--- config.mk ---
export PLATFORM = asap7
export DESIGN_NAME = ahb_arbiter_rr
export DESIGN_NICKNAME = d
export VERILOG_FILES = /design/src/rtl/ahb_pkg.sv /design/src/rtl/rr_picker.sv /design/src/rtl/ahb_arbiter_rr.sv
export SDC_FILE = /design/constraint.sdc
export NUM_CORES = 1
export LEC_CHECK = 0
export BUFFER_PORTS_ARGS = -buffer_cell BUFx2_ASAP7_75t_R
export CAP_MARGIN = 20
export CORE_UTILIZATION = 50
export CORNER = BC
export DETAILED_ROUTE_END_ITERATION = 16
export HOLD_SLACK_MARGIN = 2.0
export PLACE_DENSITY = 0.85
export SYNTH_ARGS = -nofsm -noshare
export SYNTH_HDL_FRONTEND = slang
export SYNTH_SLANG_ARGS = --single-unit
--- constraint.sdc ---
# times in ps, capacitances in fF
create_clock -name clock -period 270 [get_ports clock]
set_input_delay 40.5 -clock clock [delete_from_list [all_inputs] [get_ports clock]]
set_output_delay 40.5 -clock clock [all_outputs]
set_load 1 [all_outputs]
--- src/rtl/ahb_pkg.sv ---
// ---------------------------------------------------------------------------
// ahb_pkg
// Shared AHB-Lite encodings used by the bus arbiter and related blocks.
//   - HTRANS encodings (TRANS_*)
//   - HBURST encodings (BURST_*)
//   - HRESP encodings  (RESP_*)
//   - burst_len(): number of address beats implied by an HBURST value,
//     0 for undefined-length INCR.
// ---------------------------------------------------------------------------
package ahb_pkg;

    localparam logic [1:0] TRANS_IDLE   = 2'b00;
    localparam logic [1:0] TRANS_BUSY   = 2'b01;
    localparam logic [1:0] TRANS_NONSEQ = 2'b10;
    localparam logic [1:0] TRANS_SEQ    = 2'b11;

    localparam logic [2:0] BURST_SINGLE = 3'b000;
    localparam logic [2:0] BURST_INCR   = 3'b001;
    localparam logic [2:0] BURST_WRAP4  = 3'b010;
    localparam logic [2:0] BURST_INCR4  = 3'b011;
    localparam logic [2:0] BURST_WRAP8  = 3'b100;
    localparam logic [2:0] BURST_INCR8  = 3'b101;
    localparam logic [2:0] BURST_WRAP16 = 3'b110;
    localparam logic [2:0] BURST_INCR16 = 3'b111;

    localparam logic [1:0] RESP_OKAY  = 2'b00;
    localparam logic [1:0] RESP_ERROR = 2'b01;
    localparam logic [1:0] RESP_RETRY = 2'b10;
    localparam logic [1:0] RESP_SPLIT = 2'b11;

    function automatic logic [4:0] burst_len(input logic [2:0] hburst);
        case (hburst)
            BURST_SINGLE:              burst_len = 5'd1;
            BURST_WRAP4, BURST_INCR4:  burst_len = 5'd4;
            BURST_WRAP8, BURST_INCR8:  burst_len = 5'd8;
            BURST_WRAP16, BURST_INCR16: burst_len = 5'd16;
            default:                   burst_len = 5'd0;  // INCR: no fixed length
        endcase
    endfunction

endpackage

--- src/rtl/rr_picker.sv ---
// ---------------------------------------------------------------------------
// rr_picker
// Combinational round-robin priority encoder. The search starts at the
// position after ptr_i and wraps modulo N, so the entry at ptr_i itself has
// the lowest priority (it still wins if it is the only requester).
// Ports:
//   req_i   [N-1:0]  request vector
//   ptr_i   [PW-1:0] index of the most recent winner (must be < N)
//   grant_o [N-1:0]  one-hot winner, all zero when nobody requests
//   valid_o          at least one request present
// ---------------------------------------------------------------------------
module rr_picker #(
    parameter int N  = 3,
    parameter int PW = 4
) (
    input  logic [N-1:0]  req_i,
    input  logic [PW-1:0] ptr_i,
    output logic [N-1:0]  grant_o,
    output logic          valid_o
);

    always_comb begin
        grant_o = '0;
        valid_o = 1'b0;
        for (int step = 1; step <= N; step++) begin
            for (int j = 0; j < N; j++) begin
                if (!valid_o && req_i[j] && (j == (int'(ptr_i) + step) % N)) begin
                    grant_o[j] = 1'b1;
                    valid_o    = 1'b1;
                end
            end
        end
    end

endmodule

--- src/rtl/ahb_arbiter_rr.sv ---
// ---------------------------------------------------------------------------
// ahb_arbiter_rr
// Round-robin AHB-Lite bus arbiter for NUM_MASTERS masters with burst-aware
// grant hold, HLOCK support and parking on DEFAULT_MASTER.
// Optional SPLIT support is compiled in with macro AHB_ARB_SPLIT_EN.
// Ports:
//   clock, reset      clock, asynchronous active-high reset
//   hbusreq, hlock    per-master request / locked-transfer request
//   htrans, hburst    muxed address-phase transfer type and burst type
//   hready            muxed HREADY; all state advances only when high
//   hresp, hsplit     SPLIT response / slave un-split vector (split build)
//   hgrant            registered one-hot grant
//   hmaster           address-phase owner index
//   hmaster_dp        data-phase owner index
//   hmastlock         current address phase is locked
// ---------------------------------------------------------------------------
module ahb_arbiter_rr
    import ahb_pkg::*;
#(
    parameter int NUM_MASTERS    = 3,
    parameter int MW             = 4,
    parameter int DEFAULT_MASTER = 0
) (
    input  logic                   clock,
    input  logic                   reset,
    input  logic [NUM_MASTERS-1:0] hbusreq,
    input  logic [NUM_MASTERS-1:0] hlock,
    input  logic [1:0]             htrans,
    input  logic [2:0]             hburst,
    input  logic                   hready,
    input  logic [1:0]             hresp,
    input  logic [15:0]            hsplit,
    output logic [NUM_MASTERS-1:0] hgrant,
    output logic [MW-1:0]          hmaster,
    output logic [MW-1:0]          hmaster_dp,
    output logic                   hmastlock
);

    localparam logic [MW-1:0]          DEF_IDX = MW'(DEFAULT_MASTER);
    localparam logic [NUM_MASTERS-1:0] DEF_OH  = NUM_MASTERS'(1) << DEFAULT_MASTER;

    function automatic logic [MW-1:0] onehot_idx(input logic [NUM_MASTERS-1:0] oh);
        logic [MW-1:0] idx;
        idx = '0;
        for (int i = 0; i < NUM_MASTERS; i++) begin
            if (oh[i]) idx = idx | MW'(i);
        end
        return idx;
    endfunction

    logic [NUM_MASTERS-1:0] hgrant_q, hgrant_d;
    logic [MW-1:0]          hmaster_q, hmaster_d;
    logic [MW-1:0]          hmaster_dp_q, hmaster_dp_d;
    logic                   hmastlock_q, hmastlock_d;
    logic [4:0]             beats_left_q, beats_left_d;
    logic [MW-1:0]          rr_ptr_q, rr_ptr_d;

    logic                   last_addr;
    logic                   hold_lock;
    logic                   arb_ok;
    logic [NUM_MASTERS-1:0] req_eff;
    logic [NUM_MASTERS-1:0] winner_oh;
    logic                   winner_valid;
    logic [MW-1:0]          grant_idx;
    logic [MW-1:0]          winner_idx;

`ifdef AHB_ARB_SPLIT_EN
    // A SPLIT response is two cycles: hresp=SPLIT with hready low, then with
    // hready high. The mask bit belongs to the data-phase owner, the master
    // the response is addressed to.
    logic [NUM_MASTERS-1:0] split_mask_q, split_mask_d;
    logic                   split_wait_q;
    logic                   unused_hsplit;

    assign unused_hsplit = ^hsplit;

    always_comb begin
        split_mask_d = split_mask_q;
        for (int i = 0; i < NUM_MASTERS; i++) begin
            if (hready && (hresp == RESP_SPLIT) && split_wait_q && (hmaster_dp_q == MW'(i)))
                split_mask_d[i] = 1'b1;
        end
        // Clear wins over a same-cycle set.
        split_mask_d = split_mask_d & ~hsplit[NUM_MASTERS-1:0];
    end

    always_ff @(posedge clock or posedge reset) begin
        if (reset) begin
            split_mask_q <= '0;
            split_wait_q <= 1'b0;
        end else begin
            split_mask_q <= split_mask_d;
            split_wait_q <= (hresp == RESP_SPLIT) && !hready;
        end
    end

    assign req_eff = hbusreq & ~split_mask_q;
`else
    logic unused_split_inputs;
    assign unused_split_inputs = ^{hresp, hsplit};
    assign req_eff = hbusreq;
`endif

    // Final address beat of the current transfer: the only point at which
    // ownership may change.
    always_comb begin
        last_addr = 1'b0;
        case (htrans)
            TRANS_IDLE:   last_addr = 1'b1;
            TRANS_NONSEQ: last_addr = (hburst == BURST_SINGLE) || (hburst == BURST_INCR);
            TRANS_SEQ:    last_addr = (hburst == BURST_INCR) || (beats_left_q == 5'd2);
            default:      last_addr = 1'b0;
        endcase
    end

    // A locked owner that still requests keeps the bus past last_addr.
    always_comb begin
        hold_lock = 1'b0;
        for (int i = 0; i < NUM_MASTERS; i++) begin
            if (hmaster_q == MW'(i)) hold_lock = hlock[i] & hbusreq[i];
        end
    end

    assign arb_ok = hready & last_addr & ~hold_lock;

    rr_picker #(
        .N  (NUM_MASTERS),
        .PW (MW)
    ) u_picker (
        .req_i   (req_eff),
        .ptr_i   (rr_ptr_q),
        .grant_o (winner_oh),
        .valid_o (winner_valid)
    );

    assign grant_idx  = onehot_idx(hgrant_q);
    assign winner_idx = onehot_idx(winner_oh);

    always_comb begin
        hgrant_d     = hgrant_q;
        rr_ptr_d     = rr_ptr_q;
        hmaster_d    = hmaster_q;
        hmaster_dp_d = hmaster_dp_q;
        hmastlock_d  = hmastlock_q;
        beats_left_d = beats_left_q;
        if (arb_ok) begin
            hgrant_d = winner_valid ? winner_oh : DEF_OH;
            // Parking on the default master leaves the pointer alone.
            if (winner_valid) rr_ptr_d = winner_idx;
        end
        if (hready) begin
            hmaster_d    = grant_idx;
            hmaster_dp_d = hmaster_q;
            hmastlock_d  = |(hlock & hgrant_q);
            case (htrans)
                TRANS_NONSEQ: beats_left_d = burst_len(hburst);
                TRANS_SEQ:    if (beats_left_q != 5'd0) beats_left_d = beats_left_q - 5'd1;
                TRANS_IDLE:   beats_left_d = 5'd0;
                default:      beats_left_d = beats_left_q;
            endcase
        end
    end

    always_ff @(posedge clock or posedge reset) begin
        if (reset) begin
            hgrant_q     <= DEF_OH;
            rr_ptr_q     <= DEF_IDX;
            hmaster_q    <= DEF_IDX;
            hmaster_dp_q <= DEF_IDX;
            hmastlock_q  <= 1'b0;
            beats_left_q <= 5'd0;
        end else begin
            hgrant_q     <= hgrant_d;
            rr_ptr_q     <= rr_ptr_d;
            hmaster_q    <= hmaster_d;
            hmaster_dp_q <= hmaster_dp_d;
            hmastlock_q  <= hmastlock_d;
            beats_left_q <= beats_left_d;
        end
    end

    assign hgrant     = hgrant_q;
    assign hmaster    = hmaster_q;
    assign hmaster_dp = hmaster_dp_q;
    assign hmastlock  = hmastlock_q;

endmodule

==> results.yml, run 1 <==
run_status:
  outcome: "completed"
timing:
  fmax_ghz: 5.16
  clock-skew-final_ps: 2.13
  tns_ps: 0
  setup_viol: 0
  min_period_ps: 194
  hold_violations: 0
  finalCritPeriodShare: 0.718
  whs_ps: 25.3
  slew_viol_final: 0
  worst_pin_slew_ps: 93.5
  setup_slack_ps: 76.2
  rsz0062_at_grt: "no"
  max-slew-margin-rel: 0.708
power:
  powerDensity_mw_per_mm2: 18500
  p_int_mw: 0.217
  switching_share: 0.356
  clockPowerShare: 0.203
  ir_drop_mv: 7.24
  power_frac_seq: 0.390
  p_leak_nw: 8.08
  p_switching_mw: 0.120
  p_total_mw: 0.336
  pwr-share-comb: 0.407
global_route:
  grtUsagem3: 0.119
  grt_first_pass_wirelength_um: 448
  grt_start_max_net_pins: 16
  grt.m2_usage: 0.126
  m4_usage: 0.0160
  grt_use_total: 0.0592
  busiest_layer: "M2"
  overflow: 0
  grt_pass1_vias: 1111
clocking:
  clk_pin_slew_ps: 21
  cts_tree: "built"
  cts_buffers: 3
  cts_setup_buffers: 0
  holdBufCountCts: 0
  ctsResizeCount: 0
  clockBufferDepth: 2
  clk-insertion-delay-late_ps: 32
  clock-sinks: 15
  cts-htree-levels: 1
  cts_root_buf: "BUFx2"
floorplanning:
  die_h_um: 7.49
  die_area_um2: 56.1
  std_cell_rows: 20
  die-width_um: 7.49
  io_pins: 44
  start_util: 0.511
  core_area_um2: 29.5
detailed_routing:
  wl_per_cell_um: 1.38
  route.detailed.drc: 0
  ant_nets: 0
  drt_first_iter_violations: 16
  vias_per_cell: 5.96
  vias: 1144
  dr.pass1.iters: 2
  finalWirelength_um: 264
finish:
  postLayoutCellArea_um2: 18.2
  synthToLayoutAreaGrowth_pct: 20.9
  fin_nets: 185
  final_util: 0.618
  fin_cells: 192
  antennaDiodeCount: 0
  drive_gt1_frac: 0.296
placed_design:
  gp_congestion: 0.489
  dp_cells: 188
  place_ws_ps: 63.6
  dpl.hpwl_um: 219
  portBuffers: 21
  place_area_um2: 17.8
synthesis:
  synth_ff_type: "DFFASRHQNx1"
  avgSynthCellArea_um2: 0.128
  netlist-cell-type-count: 29
  synth_seq_cells: 15
  syn_area_um2: 15.1
  netlist_instances: 118
  synthArstFlopShare: 1.00
  ys_warn_count: 1
  ys_seq_area_frac: 0.378
critical_path:
  critPathRequiredTime_ps: 290
  endpoint_kind: "register"
  start_kind: "register"
  crit_fanout: 6
  cp.arrival_ps: 214
  path_class: "reg2reg"
flow_run:
  cap_violations: 0
worst_hold_path:
  hold_class: "in2reg"
==> final timing paths <==
check / start / endpoint / slack [ps] / depth (start not counted)
max: beats_left_q[4] / rr_ptr_q[1] / 76 / 5
min: hburst[1] / beats_left_q[4] / 25 / 2
max reg2reg: beats_left_q[4] / rr_ptr_q[1] / 76 / 5
min reg2reg: hgrant[2] / hmaster[1] / 47 / 2
max in group asynchronous: reset / hgrant[0] / 203 / 2
min in group asynchronous: reset / beats_left_q[4] / 26 / 2
==> worst max-delay path, stage by stage, from the launching register on <==
cell and delay (ps):
DFFASRHQNx1 56, NAND3x1 18, OR4x2 16, AOI211x1 34
NAND2x2 26, OA31x2 28
==> cell type report <==
type                    count  area (um^2)
tie cells                  19        0.831
fillers                   159         11.2
flip-flops and latches     15         5.69
clock buffers               4        0.452
inverters                  25         1.09
repair buffers             21         1.53
multi-input cells          68         7.45
well taps                  40         1.17
==> kinds of logic (layout without fill, tap and decap cells) <==
kind of cell,Yosys count,count (layout),synth area share
AND/OR/NAND/NOR,30,30,0.208
other,2,19,0.00581
buffers and inverters,33,50,0.122
AO/OA/AOI/OAI,38,38,0.287
flip-flops,15,15,0.378
==> power by group through the flow <==
stage,combinational [mW],sequential [mW],clock [mW]
2_1_floorplan,0.113,0.128,0
3_3_place_gp,0.135,0.132,0
3_5_place_dp,0.137,0.134,0
4_1_cts,0.137,0.131,0.0682
5_1_grt,0.144,0.133,0.0708
6_report,0.137,0.131,0.0682
==> state kept, by name, summed over array words and instances, names as in the netlist <==
register      count
hmaster           2
hmaster_dp        2
hgrant            3
rr_ptr_q          2
hmastlock         1
beats_left_q      5
==> cell usage after synthesis (4+ instances only) <==
library cell	number	area (um^2)
AND4x1	4	0.408
OA21x2	8	0.816
OR3x1	4	0.350
DFFASRHQNx1	15	5.69
BUFx2	5	0.365
AO21x1	15	1.31
AND3x1	4	0.350
NAND2x1	5	0.437
INVx1	25	1.09
AND4x2	4	0.467
==> metal layers <==
| layer | vias up | routed length, um |
|---|---|---|
| M6 | 0 | 0 |
| M1 | 451 | - |
| M2 | 618 | 91 |
| M5 | 0 | 17 |
| M4 | 23 | 15 |
| M3 | 52 | 138 |
| M7 | - | 0 |
==> layout by cell type (no fill, tap or decap), drive strengths merged <==
cell type / count
AO22: 1
AND3: 4
INV: 25
OR4: 1
TIEHI: 15
OAI21: 3
OA211: 1
OA31: 1
DFFASRHQN: 15
NAND3: 1
AO21: 15
AO221: 2
NOR2: 2
NAND2: 8
OAI22: 1
BUF: 25
TIELO: 4
AO31: 1
AOI211: 1
OR3: 4
AO222: 1
AND5: 2
AND4: 8
OA21: 8
AOI21: 3
Note: power is estimated with default switching activity, not from simulation.
==> run 2: changes to the inputs <==
Clock period 270 ps to 194 ps, I/O delays scaled along.
==> run 2 against run 1 <==
  * Die area did not move
  * Clock skew about the same
  * Setup slack worse by 64 ps
  * Combinational power up 54%
  * Core utilization up 2.9 points
  * First-iteration DRC count rose by 56%
  * Critical path depth up 1
  * Maximum frequency increased by 6.8%
  * Global-route usage grew 0.81 points
  * Sequential power rose by 36%
==> results.yml, run 2 (same netlist as run 1, synthesis figures left out) <==
global_route:
  grt_first_pass_wirelength_um: 502
  grt_use_total: 0.0673
  grt_start_max_net_pins: 16
  grtUsagem3: 0.144
  overflow: 0
  busiest_layer: "M3"
  grt_pass1_vias: 1199
  grt.m2_usage: 0.135
  m4_usage: 0.0196
clocking:
  clockBufferDepth: 2
  cts_buffers: 3
  ctsResizeCount: 0
  clk_pin_slew_ps: 20
  clk-insertion-delay-late_ps: 32
  cts_tree: "built"
  cts_root_buf: "BUFx2"
  clock-sinks: 15
  cts-htree-levels: 1
finish:
  drive_gt1_frac: 0.335
  antennaDiodeCount: 0
  largest_register_ffs: 5
  fillers: 148
  postLayoutCellArea_um2: 19.1
  synthToLayoutAreaGrowth_pct: 26.5
  top_register: "beats_left_q"
  layout_common_cells: "INVx1 (25), BUFx2 (24), AO21x1 (15), DFFASRHQNx1 (15), TIEHIx1 (15)"
  layout_commonest_cell: "INVx1"
  fin_nets: 194
placed_design:
  gp_congestion: 0.486
  dpl.hpwl_um: 234
  portBuffers: 21
  place_area_um2: 18.5
detailed_routing:
  vias_per_cell: 6.05
  vias: 1217
  wl_per_cell_um: 1.47
  route.detailed.drc: 0
  dr.pass1.iters: 2
  finalWirelength_um: 295
  ant_nets: 0
  drt_first_iter_violations: 25
power:
  p_leak_nw: 8.83
  powerDensity_mw_per_mm2: 25400
  ir_drop_mv: 9.30
worst_hold_path:
  hold_class: "in2async"
timing:
  worst_pin_slew_ps: 38.6
  rsz0062_at_grt: "no"
  finalCritPeriodShare: 0.936
  tns_ps: 0
  fmax_ghz: 5.51
  max-slew-margin-rel: 0.879
  clock-skew-final_ps: 2.10
  min_period_ps: 182
  slew_viol_final: 0
  hold_violations: 0
  setup_viol: 0
critical_path:
  rr_endpoint: "rr_ptr_q[1]"
  critPathRequiredTime_ps: 214
  worstRegToRegCells: 6
  endpoint_kind: "register"
  reg2reg_from: "beats_left_q[2]"
  r2r_slack_ps: 12
  crit_fanout: 5
  path_class: "reg2reg"
  cp.arrival_ps: 201
  start_kind: "register"
floorplanning:
  die_h_um: 7.49
  core_area_um2: 29.5
  start_util: 0.511
  io_pins: 44
  die-width_um: 7.49
  die_area_um2: 56.1
  std_cell_rows: 20
run_status:
  outcome: "completed"
flow_run:
  cap_violations: 0
==> run 2: cell types whose count changed in the layout (fill, tap and decap cells not counted) <==
cell and change:
BUFx3 +8, BUFx6f +1
==> run 2: worst max path at each step <==
stage | from | to | slack [ps] | depth (start not counted)
after floorplan | beats_left_q[4] | rr_ptr_q[1] | 16 | 5
after global placement | htrans[0] | rr_ptr_q[1] | 8 | 6
after detailed placement | htrans[0] | rr_ptr_q[1] | 5 | 6
after CTS | beats_left_q[2] | rr_ptr_q[1] | 2 | 5
after global routing | hmaster[1] | rr_ptr_q[1] | 10 | 6
final | beats_left_q[2] | rr_ptr_q[1] | 12 | 6
==> run 2: routing by layer <==
metal	wire length [um]	part of all wire
M5	17	0.058
M7	0	0
M3	157	0.53
M2	94	0.32
M4	25	0.085
M6	0	0
==> run 2: timing repair <==
| item | CTS | global route |
|---|---|---|
| setup buffers | 0 | 1 |
| hold buffers | 0 | 0 |
| endpoints found under the setup margin | 0 | 1 |
==> run 2: per-stage QoR <==
stage | cells | hold WS (ps) | setup WS [ps] | util | power [mW]
floorplan | 135 | 32.0 | 15.8 | - | 0.334
global placement | 196 | 45.0 | 7.54 | 0.627 | 0.381
detailed placement | 196 | 45.8 | 5.33 | 0.627 | 0.386
CTS | 200 | 11.2 | 2.34 | 0.642 | 0.481
global route | 201 | 11.1 | 9.85 | 0.647 | 0.500
finish | 201 | 10.5 | 12.5 | 0.647 | 0.483
==> run 2: where the power goes <==
part / switching (mW) / internal, mW / leakage, nW
sequential: 0.0301 / 0.147 / 1.73
clock: 0.0394 / 0.0556 / 0.359
combinational: 0.101 / 0.109 / 6.74
total: 0.171 / 0.312 / 8.83
==> run 2: final cells by class <==
cell class | instances | area, um^2 | area share
Multi-Input combinational cell | 68 | 7.45 | 0.391
Sequential cell | 15 | 5.69 | 0.298
Timing Repair Buffer | 30 | 2.38 | 0.125
Tap cell | 40 | 1.17 | 0.0612
Inverter | 25 | 1.09 | 0.0574
Tie cell | 19 | 0.831 | 0.0436
Clock buffer | 4 | 0.452 | 0.0237
==> run 2: worst max-delay path, cell delays in order, from the launching register on <==
cell,delay [ps]
DFFASRHQNx1,56
NAND3x1,10
OR4x2,32
AOI211x1,16
BUFx6f,18
AO31x2,16
OA31x2,21
==> run 3: changes to the inputs <==
Settings changed: CORE_ASPECT_RATIO from default to 1.25.
==> run 3 against run 2 <==
  * First-iteration DRC count grew 40%
  * Die area up 0.23%
  * Clock skew rose by 0.67 ps
  * Wire length is 4.4% lower
  * Core utilization up 2.3 points
  * Hold slack lost 1.0 ps
  * Clock power about the same
  * Critical path depth down 1
  * Register-to-register slack better by 3 ps
  * Largest cell class unchanged
==> results.yml, run 3 (same netlist as run 1, synthesis figures left out) <==
placed_design:
  portBuffers: 21
  place_ws_ps: 11.6
  dpl.hpwl_um: 233
  gp_congestion: 0.482
floorplanning:
  die-width_um: 6.91
  io_pins: 44
  std_cell_rows: 22
  start_util: 0.522
  die_area_um2: 56.2
  die_h_um: 8.14
  core_area_um2: 28.9
finish:
  antennaDiodeCount: 0
  layout_common_cells: "INVx1 (25), BUFx2 (24), AO21x1 (15), DFFASRHQNx1 (15), TIEHIx1 (15)"
  synthToLayoutAreaGrowth_pct: 28.5
  drive_gt1_frac: 0.344
  largest_register_ffs: 5
  top_register: "beats_left_q"
  fin_nets: 196
  layout_commonest_cell: "INVx1"
  fillers: 158
critical_path:
  crit_slowest_cell: "DFFASRHQNx1"
  critPathMaxStageDelay_ps: 52
  reg2reg_from: "beats_left_q[3]"
  path_buf_inv: 0
  crit_family: "compound AO/OA/AOI/OAI gates"
  endpoint_kind: "register"
  start_kind: "register"
  cp.arrival_ps: 198
  cp_common_cell: "AO21x1"
  startpoint: "beats_left_q[3]"
  path_cells: "AND4x1 -> AO21x1 -> AOI21x1 -> AND5x1 -> AO21x1"
  crit_fanout: 7
  critPathRequiredTime_ps: 213
  path_class: "reg2reg"
  r2r_slack_ps: 16
power:
  p_leak_nw: 9.12
  p_total_mw: 0.483
  ir_drop_mv: 11.4
  powerDensity_mw_per_mm2: 25000
clocking:
  cts-htree-levels: 1
  clock-sinks: 15
  ctsResizeCount: 0
  cts_buffers: 3
  cts_root_buf: "BUFx2"
  holdBufCountCts: 0
  clk-insertion-delay-late_ps: 32
  clk_pin_slew_ps: 22
  cts_setup_buffers: 0
  cts_tree: "built"
  clockBufferDepth: 2
detailed_routing:
  ant_nets: 0
  vias_per_cell: 5.84
  dr.pass1.iters: 2
  route.detailed.drc: 0
  drt_first_iter_violations: 35
  vias: 1209
  finalWirelength_um: 282
  wl_per_cell_um: 1.36
timing:
  slew_viol_final: 0
  min_period_ps: 178
  setup_viol: 0
  hold_violations: 0
  rsz0062_at_grt: "no"
  fmax_ghz: 5.61
  worst_pin_slew_ps: 52.9
  setup_slack_ps: 15.6
  clock-skew-final_ps: 2.77
  tns_ps: 0
  finalCritPeriodShare: 0.920
  max-slew-margin-rel: 0.835
global_route:
  grt_use_total: 0.0644
  overflow: 0
  grt_pass1_vias: 1221
  grt_start_max_net_pins: 16
  grt_first_pass_wirelength_um: 483
worst_hold_path:
  hold_class: "in2async"
flow_run:
  cap_violations: 0
run_status:
  outcome: "completed"
## run 3: cell types whose count changed in the layout (fill, tap and decap cells not counted), sizes merged
cell	before	now
BUF	34	36
## run 3: tightest hold or removal path: stages
cell   delay, ps
BUFx2         10
INVx1          5
BUFx3         22
## run 3: per-stage QoR
step | instances | cell area [um^2] | hold slack (ps) | util
floorplan | 135 | 15.8 | 32.0 | -
finish | 207 | 19.3 | 9.47 | 0.670
CTS | 207 | 19.3 | 10.1 | 0.670
global placement | 203 | 18.9 | 44.5 | 0.655
global route | 207 | 19.3 | 11.2 | 0.670
detailed placement | 203 | 18.9 | 44.6 | 0.655
## run 3: final cells by class
class	count	area [um^2]	share of cell area
inverter	25	1.09	0.0565
multi-input combinational	68	7.45	0.385
tap	44	1.28	0.0663
timing repair buffer	32	2.55	0.132
tie	19	0.831	0.0430
clock buffer	4	0.452	0.0234
sequential	15	5.69	0.294
## run 3: layer usage
metal  wire [um]  vias to the layer above  part of all wire  GRT usage
M1             -                      473                 -          -
M2            99                      635              0.35      0.122
M3           148                       86              0.52      0.148
M4            25                       15             0.089     0.0211
M5             8                        0             0.028     0.0178
M6             0                        0                 0          0
M7             0                        -                 0          0
## run 3: worst paths after layout
kind | depth (start not counted) | to
setup / recovery | 5 | beats_left_q[1]
hold / removal | 3 | beats_left_q[4]
setup reg to reg | 5 | beats_left_q[1]
hold reg to reg | 1 | rr_ptr_q[0]
max in group asynchronous | 3 | hgrant[0]
min in group clock | 2 | beats_left_q[4]
## run 3: power by group
group / switching, mW / total [mW] / internal (mW)
Sequential: 0.0300 / 0.177 / 0.147
Combinational: 0.0994 / 0.211 / 0.111
Clock: 0.0394 / 0.0949 / 0.0555
Total: 0.169 / 0.483 / 0.314
